==> src/rtl/sweep_idx_ctr.sv <==
// ---------------------------------------------------------------------------
// sweep_idx_ctr
//
// Purpose:
//   Sample index for the exhaustive operand sweep. The index encodes the
//   expected operand pair: upper WIDTH bits are operand a (outer loop),
//   lower WIDTH bits are operand b (inner loop).
//
// Ports:
//   clk    in  1         rising-edge clock
//   rst    in  1         synchronous active-high reset
//   clear  in  1         force the index back to zero (start of a sweep)
//   inc    in  1         advance the index by one (one accepted sample)
//   idx    out 2*WIDTH   current sample index
//   last   out 1         idx is at the final sweep position (all ones)
// ---------------------------------------------------------------------------
module sweep_idx_ctr #(
    parameter int WIDTH = 4
) (
    input  logic                 clk,
    input  logic                 rst,
    input  logic                 clear,
    input  logic                 inc,
    output logic [2*WIDTH-1:0]   idx,
    output logic                 last
);

    localparam int IW = 2 * WIDTH;

    // Clear wins over increment; the wrap from all-ones back to zero is the
    // natural overflow of the counter and is harmless because the index is
    // not consulted once the sweep has finished.
    always_ff @(posedge clk) begin
        if (rst) begin
            idx <= '0;
        end else if (clear) begin
            idx <= '0;
        end else if (inc) begin
            idx <= idx + IW'(1);
        end
    end

    assign last = (idx == {IW{1'b1}});

endmodule

==> config.mk <==
export PLATFORM = asap7
export DESIGN_NAME = sweep_idx_ctr
export DESIGN_NICKNAME = d
export VERILOG_FILES = /design/src/rtl/sweep_idx_ctr.sv
export SDC_FILE = /design/constraint.sdc
export NUM_CORES = 1
export LEC_CHECK = 0
export ABC_AREA = 1
export BUFFER_PORTS_ARGS = -buffer_cell BUFx2_ASAP7_75t_R
export CAP_MARGIN = 20
export CORE_MARGIN = 1
export CORE_UTILIZATION = 40
export CORNER = BC
export DETAILED_ROUTE_END_ITERATION = 8
export HOLD_SLACK_MARGIN = 5.0
export PLACE_DENSITY = 0.66
export SYNTH_ARGS = -nofsm -noshare
export SYNTH_HDL_FRONTEND = slang
export SYNTH_SLANG_ARGS = --single-unit
export TNS_END_PERCENT = 20
==> constraint.sdc <==
# times in ps, capacitances in fF
create_clock -name clk -period 135 [get_ports clk]
set_clock_uncertainty 10 [all_clocks]
set_input_delay 6.75 -clock clk [delete_from_list [all_inputs] [get_ports clk]]
set_output_delay 6.75 -clock clk [all_outputs]
set_load 2 [all_outputs]
**Yosys cells after proc, flatten, opt, wreduce, memory -nomap -nowiden**

Cells that the tools add are included.

- $add $sub $neg: 1
- Multipliers: 0
- Divide/modulo/power cells: 0
- $lt $le $gt $ge: 0
- Eq/ne operators: 1
- Shift operators: 0
- Mux-type cells: 0
- Bitwise operators: 0
- Reduce and logical (&&, ||, !) cells: 1

Operator list:

| cell | count |
|---|---|
| $add 8x1->8 const B | 1 |
| $eq 8x8->1 const B | 1 |
| $reduce_or 2->1 | 1 |

- Bits in registers: 8
- Bits in latches: 0
- Bits in writable memories: 0
- ROM bits: 0
- Input port bits: 4
- Output and inout bits: 9
- Word-level logic and storage cells: 4
- Memories kept: 0

**Logic depth before layout (Yosys ltp)**

Gate-level depths: netlist of run 1.

- Depth after elaboration: 1
- Gate-level depth with buffers: 5
- Depth with buffers taken out: 5

**Least setup slack after synthesis of run 1**

No wires, ideal clock.

- Path type: register to register
- Start: register idx[2]
- End: register idx[7]
- Setup time: 10.3 ps
- Arrival: 115.9 ps
- Data required time: 114.7 ps
- Path slack: -1.2 ps
- Stages on the path, launching flop included: 6
- Path buffers: 0
- Clock period less this slack: 136.2 ps
- Path through: DFFHQNx1 > NOR2x1 > INVx1 > NOR2x2 > AOI21x1 > NOR2x2

- Longest elaborated chain between the ends: 1

RTL lines:

| element | line | source |
|---|---|---|
| from (decl) | 24 | `output logic [2*WIDTH-1:0] idx,` |
| from (signal assigned) | 39 | `idx <= idx + IW'(1);` |
| $add 8x1->8 | 39 |  |

No other way between the ends.
A chain may end at the register's enable or synchronous reset.

**Final worst setup path of run 1**

- Start: register idx[2]
- End: output port last

- Longest elaborated chain between the ends: 1

RTL lines:

| element | line | source |
|---|---|---|
| $eq 8x8->1 | 43 | `assign last = (idx == {IW{1'b1}});` |
| to (decl) | 25 | `output logic last` |

No other way between the ends.

==> summary.txt, run 1 <==
Logic synthesis
  • Sequential area share after synthesis: 35.8%
  • Post-Synthesis Mean Instance Area: 0.121 sq um
  • Leading post-synthesis cells by instance count: INVx1, NOR2x1, DFFHQNx1
  • Dominant synthesized flop cell: DFFHQNx1
  • Unique masters post-synth: 15
  • Post-Synthesis Cells: 54
  • Cells taking the most area after synthesis: DFFHQNx1, NOR2x1, INVx1
  • Combined area of all synthesized cells: 6.52 sq um
  • Fraction of synthesized cell area taken by the top area cell type: 35.8%
  • Post-Synthesis Net Count: 58
  • Synthesized flop and latch total: 8
  • Biggest area consumer among synthesized cells: DFFHQNx1
  • Post-synth ARST share: 0%
  • Count of warnings emitted by yosys: 1

Setup path
  • Startpoint of the worst register-to-register path: idx[2]
  • Register-to-register setup slack: -2 ps
  • Worst EP required: 118 ps
  • Kind of critical path: flop to primary output
  • Kind of capture point of the worst setup path: primary output
  • Register-to-Register Path Depth: 6
  • Worst setup path endpoint: last
  • Data arrival time of the critical path: about 130 ps
  • Worst Setup SP: idx[2]
  • CP max stage cell: DFFHQNx2
  • Largest stage delay on the critical path: about 44 ps
  • Type of origin of the critical path: flop
  • CP Depth: 4
  • Crit path cell chain: BUFx6f > NOR3x2 > AND3x1 > BUFx3
  • End of the worst register-to-register path: idx[7]
  • Buffer and inverter count on the worst path: 2
  • Highest fanout seen on the critical path: 2
  • Top cell family by delay on the critical path: flip-flops

Die
  • Count of boundary I/O pins: 13
  • Core Rows: 14
  • Die W: 6.04 microns
  • Die outline area: between 30 and 40 sq um
  • Core region area: between 15 and 20 sq um
  • Height of the chip: 6.04 microns
  • Initial Utilization: 43.1%

Finish
  • Number of nets in the layout: 85
  • Flip-flop count of the largest register, all copies and words added: 8
  • Regs by FF count: idx x8
  • Area Growth Syn to Fin: 46.8%
  • Sequential standard cell area: 2.35 sq um
  • Share of post-route cells with drive strength above 1: 43.8%
  • Cell Count, Final, Fillers Out: 108
  • Count of fill cells added during filler insertion: 98
  • Area of the multi-input gates: 3.78 sq um
  • N_diodes: 0
  • Post-route cell area: 9.56 sq um
  • Biggest register: idx

Pwr
  • Power density over the cells: 18600 nW/um^2
  • VDD IR max: 0.00449 V
  • Pleak: 6.01 nW

Clock tree
  • Clock tree from TritonCTS: built
  • Register clock-pin slew on the reported worst setup and hold paths: 14 ps
  • Number of buffers on the longest clock path: 2
  • Number of CTS-inserted buffers: 3
  • Clock root buffer: BUFx2
  • Maximum level of the CTS H-tree: 1
  • Clock Latency Late Sink: 29 ps
  • Number of clock sinks: 8

Drt
  • Detailed-route via count: 494
  • Drt first-iter violations: 8
  • Count of nets left with antenna violations after detail routing: 0
  • DRC Markers: 0
  • Detailed Routing Iterations Pass 1: 2
  • DR vias/cell: around 4.6
  • WL/cell: 1.01 microns
  • Total length of routed wires: between 100 and 150 microns

Place
  • Final RePlAce weighted congestion: 0.466
  • Port Buffers: 12
  • Placed Area: 8.54 sq um
  • Number of placed instances, taps included: 97
  • Setup slack at placement: -0.763 ps
  • Placed wire-length estimate: 83.7 microns

Hold path
  • Min-delay worst type: primary input to flop
  • Min-Delay Startpoint: rst

Global route
  • Overflow after GRT: 0
  • Global routing usage summed across all routing layers: 4.52%
  • Maximum number of pins on one net before global-route repair: 9
  • Wire length of the first global-routing pass: between 150 and 200 microns
  • Vias in the first global route: 502

Timing
  • Slew margin rel.: 81.2%
  • Count of endpoints failing setup in the final report: 6
  • Setup tns final: -22.5 ps
  • Final-layout worst hold slack: 6.62 ps
  • Setup slack after layout: -13.0 ps
  • Fin crit share: 110%
  • Pins Over Slew Limit: 0
  • Measured slew at the worst slew-check pin: 60.2 ps
  • Final Critical Period: 148 ps
  • Max Fclk: 6750 MHz
  • Final count of hold timing violations: 0
  • Setup repair after global routing missed its margin: yes

Outcome
  • Violations in the final reports: negative setup slack
  • Run status: complete, but fails checks

Run
  • Number of violations of the max-capacitance limit: 0
## metrics by stage
step | total power [W] | util (%)
after detailed placement | 0.000107 | 56.6
after floorplan | 0.000102 | -
final | 0.000178 | 63.3
after global placement | 0.000107 | 56.6
after CTS | 0.000180 | 63.3
after global routing | 0.000183 | 63.3
## how the worst min path moves through the flow
stage / endpoint / slack, ps / cells after the start
2_1_floorplan: idx[0] / 6 / 2
3_3_place_gp: idx[0] / 25 / 3
3_5_place_dp: idx[0] / 25 / 3
4_1_cts: idx[1] / 6 / 4
5_1_grt: idx[1] / 7 / 4
6_report: idx[4] / 7 / 4
## report_power, final
part           total (W)  leakage [nW]  internal [W]  switching [W]
Combinational  0.0000146          4.47    0.00000676     0.00000786
Clock          0.0000724         0.174     0.0000391      0.0000333
Sequential     0.0000912          1.36     0.0000904    0.000000799
Total           0.000178          6.01      0.000136      0.0000420
## cell families after synthesis
group           after synthesis  synth area share (%)
buf+inv                      12                  8.28
simple gates                 25                  40.5
compound gates                9                  15.4
flops                         8                  35.8
## cell type report
type	instances	area share, %
inverter	12	5.64
tap	28	8.54
timing repair buffer	22	18.8
sequential	8	24.5
clock buffer	4	3.05
multi-input combinational	34	39.5
## worst min-delay path, delay by kind of cell
kind                   cells  cell delay, ps
AND/OR/NAND/NOR            2              28
AO/OA/AOI/OAI              1               9
buffers and inverters      1              10
## layout by cell type (no fill, tap or decap)
cell / count
NAND2x2: 1
NOR3x2: 1
AND2x2: 1
NAND3x1: 1
AND3x1: 2
BUFx3: 8
DFFHQNx1: 7
BUFx6f: 1
DFFHQNx2: 1
NAND2x1: 4
AO21x1: 1
NOR2x1: 11
AOI21x1: 3
OAI21x1: 4
NOR2x2: 3
INVx2: 1
OA21x2: 1
BUFx2: 17
NOR3x1: 1
INVx1: 11
## layer usage
layer  wire [microns]  share of wire (%)  vias up  track usage [%]
M3                 48                 44       25             7.31
M2                 43                 39      244             9.33
M6                  0                  0        0                0
M7                  0                  0        -                0
M5                  6                5.5        0             3.44
M4                 11                 10       11             2.51
M1                  -                  -      214                -
## timing repair
| item | 4_1_cts | 5_1_grt |
|---|---|---|
| hold buffers | 3 | 0 |
| endpoints found under the hold margin | 5 | 0 |
| pin swaps | 2 | 0 |
| resized for setup | 3 | 0 |
| setup buffers | 4 | 0 |
| setup endpoints to repair | 1 | 6 |
No activity file was read; power rests on OpenSTA's default activity.
==> run 2, diff against run 1 <==
--- a/config.mk
+++ b/config.mk
@@ -5,15 +5,14 @@
 export SDC_FILE = /design/constraint.sdc
 export NUM_CORES = 1
 export LEC_CHECK = 0
-export ABC_AREA = 1
 export BUFFER_PORTS_ARGS = -buffer_cell BUFx2_ASAP7_75t_R
 export CAP_MARGIN = 20
-export CORE_MARGIN = 1
-export CORE_UTILIZATION = 40
+export CORE_AREA = 1 1 5.1 5.3
 export CORNER = BC
 export DETAILED_ROUTE_END_ITERATION = 8
+export DIE_AREA = 0 0 6.1 6.3
 export HOLD_SLACK_MARGIN = 5.0
-export PLACE_DENSITY = 0.66
+export SLEW_MARGIN = 20
 export SYNTH_ARGS = -nofsm -noshare
 export SYNTH_HDL_FRONTEND = slang
 export SYNTH_SLANG_ARGS = --single-unit
==> summary.txt, run 2 <==
Die
  • Core region area: 16.4 sq um (was 15.1 sq um)
  • Initial Utilization: 33.6% (was 43.1%)
  • Core Rows: 15 (was 14)
  • Count of boundary I/O pins: 13 (unchanged)
  • Height of the chip: 6.30 microns (was 6.04 microns)
  • Die outline area: 38.4 sq um (was 36.4 sq um)
  • Die W: 6.10 microns (was 6.04 microns)

Place
  • Setup slack at placement: -17.7 ps (was -0.763 ps)
  • Placed wire-length estimate: 79.4 microns (was 83.7 microns)
  • Number of placed instances, taps included: 91 (was 97)
  • Final RePlAce weighted congestion: 0.495 (was 0.466)
  • Port Buffers: 12 (unchanged)

Drt
  • WL/cell: 1.09 microns (was 1.01 microns)
  • Total length of routed wires: 112 microns (was 109 microns)
  • Detailed-route via count: 486 (was 494)
  • DR vias/cell: 4.72 (was 4.57)
  • Drt first-iter violations: 0 (was 8)
  • DR WL M3: 53 microns (was 48 microns)
  • Total length of routed M4 wires: 13 microns (was 11 microns)
  • Count of nets left with antenna violations after detail routing: 0 (unchanged)
  • DRT M2 WL: 41 microns (was 43 microns)
  • DRC Markers: 0 (unchanged)
  • Detailed Routing Iterations Pass 1: 1 (was 2)

Pwr
  • Net switching component of the power: 0.0000374 W (was 0.0000420 W)
  • Power density over the cells: 18300 nW/um^2 (was 18600 nW/um^2)
  • Final Power: 0.000165 W (was 0.000178 W)
  • Pleak: 6.67 nW (was 6.01 nW)
  • Clock share of power: 36.4% (was 40.6%)
  • Total internal power: 0.000128 W (was 0.000136 W)
  • Share of total power in sequential cells: 55.2% (was 51.1%)
  • Portion of total power attributed to combinational logic: 8.4% (was 8.2%)
  • VDD IR max: 0.00462 V (was 0.00449 V)
  • Share of total power consumed by net switching: 22.6% (was 23.6%)

Timing
  • Fin crit share: 118% (was 110%)
  • Setup slack after layout: -24.4 ps (was -13.0 ps)
  • Slew margin rel.: 90.0% (was 81.2%)
  • Max Fclk: 6270 MHz (was 6750 MHz)
  • Final count of hold timing violations: 0 (unchanged)
  • Setup tns final: -68.8 ps (was -22.5 ps)
  • Count of endpoints failing setup in the final report: 5 (was 6)
  • Final Critical Period: 159 ps (was 148 ps)
  • Pins Over Slew Limit: 0 (unchanged)
  • Measured slew at the worst slew-check pin: 31.9 ps (was 60.2 ps)
  • Setup repair after global routing missed its margin: yes (unchanged)

Finish
  • Most frequent cells in the layout: BUFx2, BUFx3, INVx1, DFFHQNx1 (was BUFx2, INVx1, NOR2x1)
  • Area of the multi-input gates: 2.76 sq um (was 3.78 sq um)
  • Number of nets in the layout: 79 (was 85)
  • Regs by FF count: idx x8 (unchanged)
  • Area Growth Syn to Fin: 63.5% (was 46.8%)
  • Flip-flop count of the largest register, all copies and words added: 8 (unchanged)
  • Sequential standard cell area: 2.33 sq um (was 2.35 sq um)
  • Final core utilization: 54.9% (was 63.3%)
  • Share of post-route cells with drive strength above 1: 58.9% (was 43.8%)
  • Most common cell after layout, fill and taps aside: BUFx2 (unchanged)
  • Count of fill cells added during filler insertion: 98 (unchanged)
  • Biggest register: idx (unchanged)
  • Cell Count, Final, Fillers Out: 103 (was 108)
  • N_diodes: 0 (unchanged)

Clock tree
  • Number of clock sinks: 8 (unchanged)
  • Maximum level of the CTS H-tree: 1 (unchanged)
  • Clock Latency Late Sink: 28 ps (was 29 ps)
  • Number of CTS-inserted buffers: 3 (unchanged)
  • Register clock-pin slew on the reported worst setup and hold paths: 12 ps (was 14 ps)
  • Number of buffers on the longest clock path: 2 (unchanged)
  • Clock tree from TritonCTS: built (unchanged)
  • Clock root buffer: BUFx2 (unchanged)

Logic synthesis
  • Synthesized flop and latch total: 8 (unchanged)
  • Fraction of synthesized cell area taken by the top area cell type: 42.3% (was 35.8%)
  • Cells taking the most area after synthesis: DFFHQNx1, INVx1, OAI21x1 (was DFFHQNx1, NOR2x1, INVx1)
  • Biggest area consumer among synthesized cells: DFFHQNx1 (unchanged)
  • Count of warnings emitted by yosys: 1 (unchanged)
  • Sequential area share after synthesis: 42.3% (was 35.8%)
  • Post-synth ARST share: 0% (unchanged)
  • Post-Synthesis Net Count: 47 (was 58)
  • Adder-cell share of the synthesized area: 0% (unchanged)
  • Fraction of the mapped netlist area in simple logic gates: 28.8% (was 40.5%)
  • Dominant synthesized flop cell: DFFHQNx1 (unchanged)
  • Post-Synthesis Cells: 43 (was 54)
  • Leading post-synthesis cells by instance count: INVx1, DFFHQNx1, OAI21x1, OR3x1 (was INVx1, NOR2x1, DFFHQNx1)
  • Combined area of all synthesized cells: 5.51 sq um (was 6.52 sq um)
  • Main combinational cell family by area after synthesis: simple AND/OR/NAND/NOR gates (unchanged)
  • Area fraction in compound gates after synthesis: 11.6% (was 15.4%)
  • Post-Synthesis Mean Instance Area: 0.128 sq um (was 0.121 sq um)
  • Unique masters post-synth: 16 (was 15)
  • Most numerous cell in the Yosys netlist: INVx1
  • Fraction of synthesized cell area in xor and xnor cells: 9.26% (was 0%)

Setup path
  • Worst EP required: 118 ps (about the same)
  • Highest fanout seen on the critical path: 3 (was 2)
  • Kind of critical path: flop to primary output (unchanged)
  • Type of origin of the critical path: flop (unchanged)
  • Kind of capture point of the worst setup path: primary output (unchanged)
  • Data arrival time of the critical path: 143 ps (was 131 ps)

Global route
  • Overflow after GRT: 0 (unchanged)
  • Wire length of the first global-routing pass: 178 microns (was 195 microns)
  • Global routing usage summed across all routing layers: 3.73% (was 4.52%)
  • Maximum number of pins on one net before global-route repair: 6 (was 9)
  • Vias in the first global route: 456 (was 502)

Run
  • Number of violations of the max-capacitance limit: 0 (unchanged)

Outcome
  • Violations in the final reports: negative setup slack (unchanged)
  • Run status: complete, but fails checks (unchanged)

Hold path
  • Min-delay worst type: primary input to flop (unchanged)
==> run 2: cell types whose count changed in the layout (fill, tap and decap cells not counted), sizes merged, moves of 3 or more <==
cell,delta
NAND2,-5
BUF,+4
AOI21,-3
XNOR2,+3
OR3,+5
NOR2,-13
==> run 2: what timing repair did <==
item	4_1_cts	5_1_grt
hold buffers	5	0
pin swaps	4	1
endpoints found under the setup margin	7	8
setup buffers	1	3
resized for setup	4	10
endpoints found under the hold margin	7	0
==> run 2: critical path: stages (launching register included) <==
cell	delay (ps)
DFFHQNx1	39
OR3x2	28
OR4x1	28
INVx1	7
BUFx3	13
==> run 2: final cells by class <==
class	instances	share of cell area (%)
clock buffer	3	2.43
inverter	10	5.66
multi-input combinational	25	30.6
sequential	8	25.9
tap	30	9.71
timing repair buffer	27	25.7
==> run 2: power groups by stage <==
stage / registers [W] / clock network (W) / logic [W]
6_report: 0.0000913 / 0.0000601 / 0.0000139
5_1_grt: 0.0000912 / 0.0000635 / 0.0000146
4_1_cts: 0.0000913 / 0.0000604 / 0.0000138
3_5_place_dp: 0.0000940 / 0 / 0.0000102
3_3_place_gp: 0.0000939 / 0 / 0.0000102
2_1_floorplan: 0.0000940 / 0 / 0.00000517
==> run 2: worst paths after layout <==
check,from,depth (start not counted),slack [ps],to
max,idx[3],4,-24,last
min,inc,4,7,idx[1]
max reg2reg,idx[2],4,-14,idx[5]
min reg2reg,idx[7],2,40,idx[7]
==> run 2: per-layer routing <==
layer,share of wire [%],global-route usage (%)
M5,2.7,1.09
M3,47,7.00
M2,37,6.96
M7,0,0
M4,12,3.44
M6,0,0
==> run 2: cells by family (layout without fill, tap and decap cells) <==
logic type,Yosys count,count (layout)
and+or+nand+nor,16,16
DFF,8,8
buffers and inverters,10,40
xor gates and xnor gates,3,3
AOI/OAI and AO/OA,6,6
==> run 2: metrics by stage <==
step           hold WS [ps]  instance area (sq um)
6_report               7.23                   9.01
5_1_grt                7.46                   9.01
4_1_cts                6.99                   8.51
3_5_place_dp           16.1                   7.79
3_3_place_gp           16.2                   7.79
2_1_floorplan          2.32                   5.51
==> run 3, diff against run 2 <==
--- a/config.mk
+++ b/config.mk
@@ -12,6 +12,7 @@
 export DETAILED_ROUTE_END_ITERATION = 8
 export DIE_AREA = 0 0 6.1 6.3
 export HOLD_SLACK_MARGIN = 5.0
+export PLACE_DENSITY = 0.6
 export SLEW_MARGIN = 20
 export SYNTH_ARGS = -nofsm -noshare
 export SYNTH_HDL_FRONTEND = slang
==> constraint.sdc (replaced) <==
# times in ps, capacitances in fF
create_clock -name clk -period 135 [get_ports clk]
set_clock_uncertainty 10 [all_clocks]
set_input_delay 6.75 -clock clk [delete_from_list [all_inputs] [get_ports clk]]
set_output_delay 6.75 -clock clk [all_outputs]
set_load 1 [all_outputs]
==> summary.txt, run 3 (synthesized netlist as in run 2, its figures left out) <==
Drt
  • DR WL M3: 52 microns (was 53 microns)
  • Drt first-iter violations: 0 (unchanged)
  • Detailed Routing Iterations Pass 1: 1 (unchanged)
  • Detailed-route via count: 483 (was 486)
  • DRT M2 WL: 41 microns (unchanged)
  • Total length of routed M4 wires: 13 microns (unchanged)
  • Count of nets left with antenna violations after detail routing: 0 (unchanged)
  • DRC Markers: 0 (unchanged)
  • DR vias/cell: 4.69 (was 4.72)
  • Total length of routed wires: 111 microns (was 112 microns)
  • WL/cell: 1.08 microns (was 1.09 microns)

Setup path
  • Worst EP required: 118 ps (about the same)
  • Register-to-register setup slack: -14 ps (about the same)
  • Type of origin of the critical path: flop (unchanged)
  • Highest fanout seen on the critical path: 3 (unchanged)
  • Kind of critical path: flop to primary output (unchanged)
  • Startpoint of the worst register-to-register path: idx[1] (was idx[2])
  • End of the worst register-to-register path: idx[5] (unchanged)
  • Kind of capture point of the worst setup path: primary output (unchanged)
  • Data arrival time of the critical path: 141 ps (was 143 ps)
  • Register-to-Register Path Depth: 4 (unchanged)

Die
  • Core Rows: 15 (unchanged)
  • Die W: 6.10 microns (unchanged)
  • Die outline area: 38.4 sq um (unchanged)
  • Count of boundary I/O pins: 13 (unchanged)
  • Initial Utilization: 33.6% (unchanged)
  • Core region area: 16.4 sq um (unchanged)
  • Height of the chip: 6.30 microns (unchanged)

Hold path
  • Depth of the worst hold-timing path: 4 (unchanged)
  • Sink of the worst hold path: idx[1] (unchanged)
  • Min-delay worst type: primary input to flop (unchanged)
  • Min-Delay Startpoint: inc (unchanged)

Global route
  • Global routing usage summed across all routing layers: 3.73% (unchanged)
  • Maximum number of pins on one net before global-route repair: 6 (unchanged)
  • Overflow after GRT: 0 (unchanged)
  • Wire length of the first global-routing pass: 178 microns (unchanged)
  • Vias in the first global route: 455 (was 456)

Finish
  • Biggest register: idx (unchanged)
  • Area Growth Syn to Fin: 62.2% (was 63.5%)
  • Most frequent cells in the layout: BUFx2, BUFx3, INVx1, DFFHQNx1 (unchanged)
  • Most common cell after layout, fill and taps aside: BUFx2 (unchanged)
  • Share of post-route cells with drive strength above 1: 58.9% (unchanged)
  • Post-route cell area: 8.94 sq um (was 9.01 sq um)
  • Number of nets in the layout: 79 (unchanged)
  • Regs by FF count: idx x8 (unchanged)
  • Flip-flop count of the largest register, all copies and words added: 8 (unchanged)
  • N_diodes: 0 (unchanged)

Timing
  • Setup tns final: -67.6 ps (was -68.8 ps)
  • Measured slew at the worst slew-check pin: 31.9 ps (about the same)
  • Setup repair after global routing missed its margin: yes (unchanged)
  • Count of endpoints failing setup in the final report: 5 (unchanged)
  • Pins Over Slew Limit: 0 (unchanged)
  • Max Fclk: 6350 MHz (was 6270 MHz)
  • Final count of hold timing violations: 0 (unchanged)
  • Fin crit share: 117% (was 118%)
  • Final Critical Period: 157 ps (was 159 ps)
  • Setup slack after layout: -22.4 ps (was -24.4 ps)
  • Slew margin rel.: 90.0% (about the same)

Place
  • Final RePlAce weighted congestion: 0.495 (unchanged)
  • Port Buffers: 12 (unchanged)
  • Placed Area: 7.79 sq um (unchanged)
  • Placed wire-length estimate: 79.4 microns (unchanged)

Clock tree
  • Number of CTS-inserted buffers: 3 (unchanged)
  • Maximum level of the CTS H-tree: 1 (unchanged)
  • Number of clock sinks: 8 (unchanged)
  • Clock tree from TritonCTS: built (unchanged)
  • Register clock-pin slew on the reported worst setup and hold paths: 12 ps (about the same)
  • Number of buffers on the longest clock path: 2 (unchanged)
  • Clock root buffer: BUFx2 (unchanged)
  • Clock Latency Late Sink: 28 ps (about the same)

Pwr
  • Power density over the cells: 18400 nW/um^2 (was 18300 nW/um^2)
  • Pleak: 6.54 nW (was 6.67 nW)
  • VDD IR max: 0.00448 V (was 0.00462 V)

Run
  • Number of violations of the max-capacitance limit: 0 (unchanged)

Outcome
  • Violations in the final reports: negative setup slack (unchanged)
  • Run status: complete, but fails checks (unchanged)
-- run 3: worst max-delay path by stage --
stage / start / endpoint
final: idx[3] / last
after global routing: idx[4] / last
after CTS: idx[4] / last
after detailed placement: idx[3] / idx[5]
after global placement: idx[3] / idx[7]
after floorplan: idx[3] / idx[5]
-- run 3: final cells by class --
type,count,area [sq um]
Fill cell,101,7.46
Multi-Input combinational cell,25,2.76
Sequential cell,8,2.33
Timing Repair Buffer,27,2.26
Tap cell,30,0.875
Inverter,10,0.496
Clock buffer,3,0.219
-- run 3: timing repair --
item                                    CTS  global route
setup buffers                             1             3
gates cloned                              0             0
endpoints found under the setup margin    6             7
pin swaps                                 4             2
resized for setup                         2             8
endpoints found under the hold margin     7             0
hold buffers                              5             0
-- run 3: worst max-delay path: stages (launching register included) --
cell	delay, ps
DFFHQNx1	39
OR3x2	28
OR4x1	27
INVx1	7
BUFx3	12
-- run 3: metal layers --
metal	vias up	GRT usage [%]	part of all wire, %
M1	200	-	-
M2	249	6.96	37
M3	27	7.00	47
M4	7	3.44	12
M5	0	1.09	3.6
M6	0	0	0
M7	-	0	0
-- run 3: report_power, final --
group          switching, W  total [W]  leakage, nW  internal [W]
Clock             0.0000304  0.0000601        0.130     0.0000298
Combinational    0.00000575  0.0000132         5.09    0.00000745
Sequential      0.000000825  0.0000913         1.32     0.0000904
-- run 3: per-stage QoR --
stage	hold WS (ps)	std cells	setup slack [ps]	power [W]	util, %
floorplan	2.32	43	-21.9	0.0000989	-
global placement	16.2	91	-17.2	0.000104	47.5
detailed placement	16.1	91	-17.7	0.000104	47.5
CTS	6.99	100	-27.8	0.000165	51.7
global route	7.46	103	-27.0	0.000169	54.5
finish	7.22	103	-22.4	0.000165	54.5
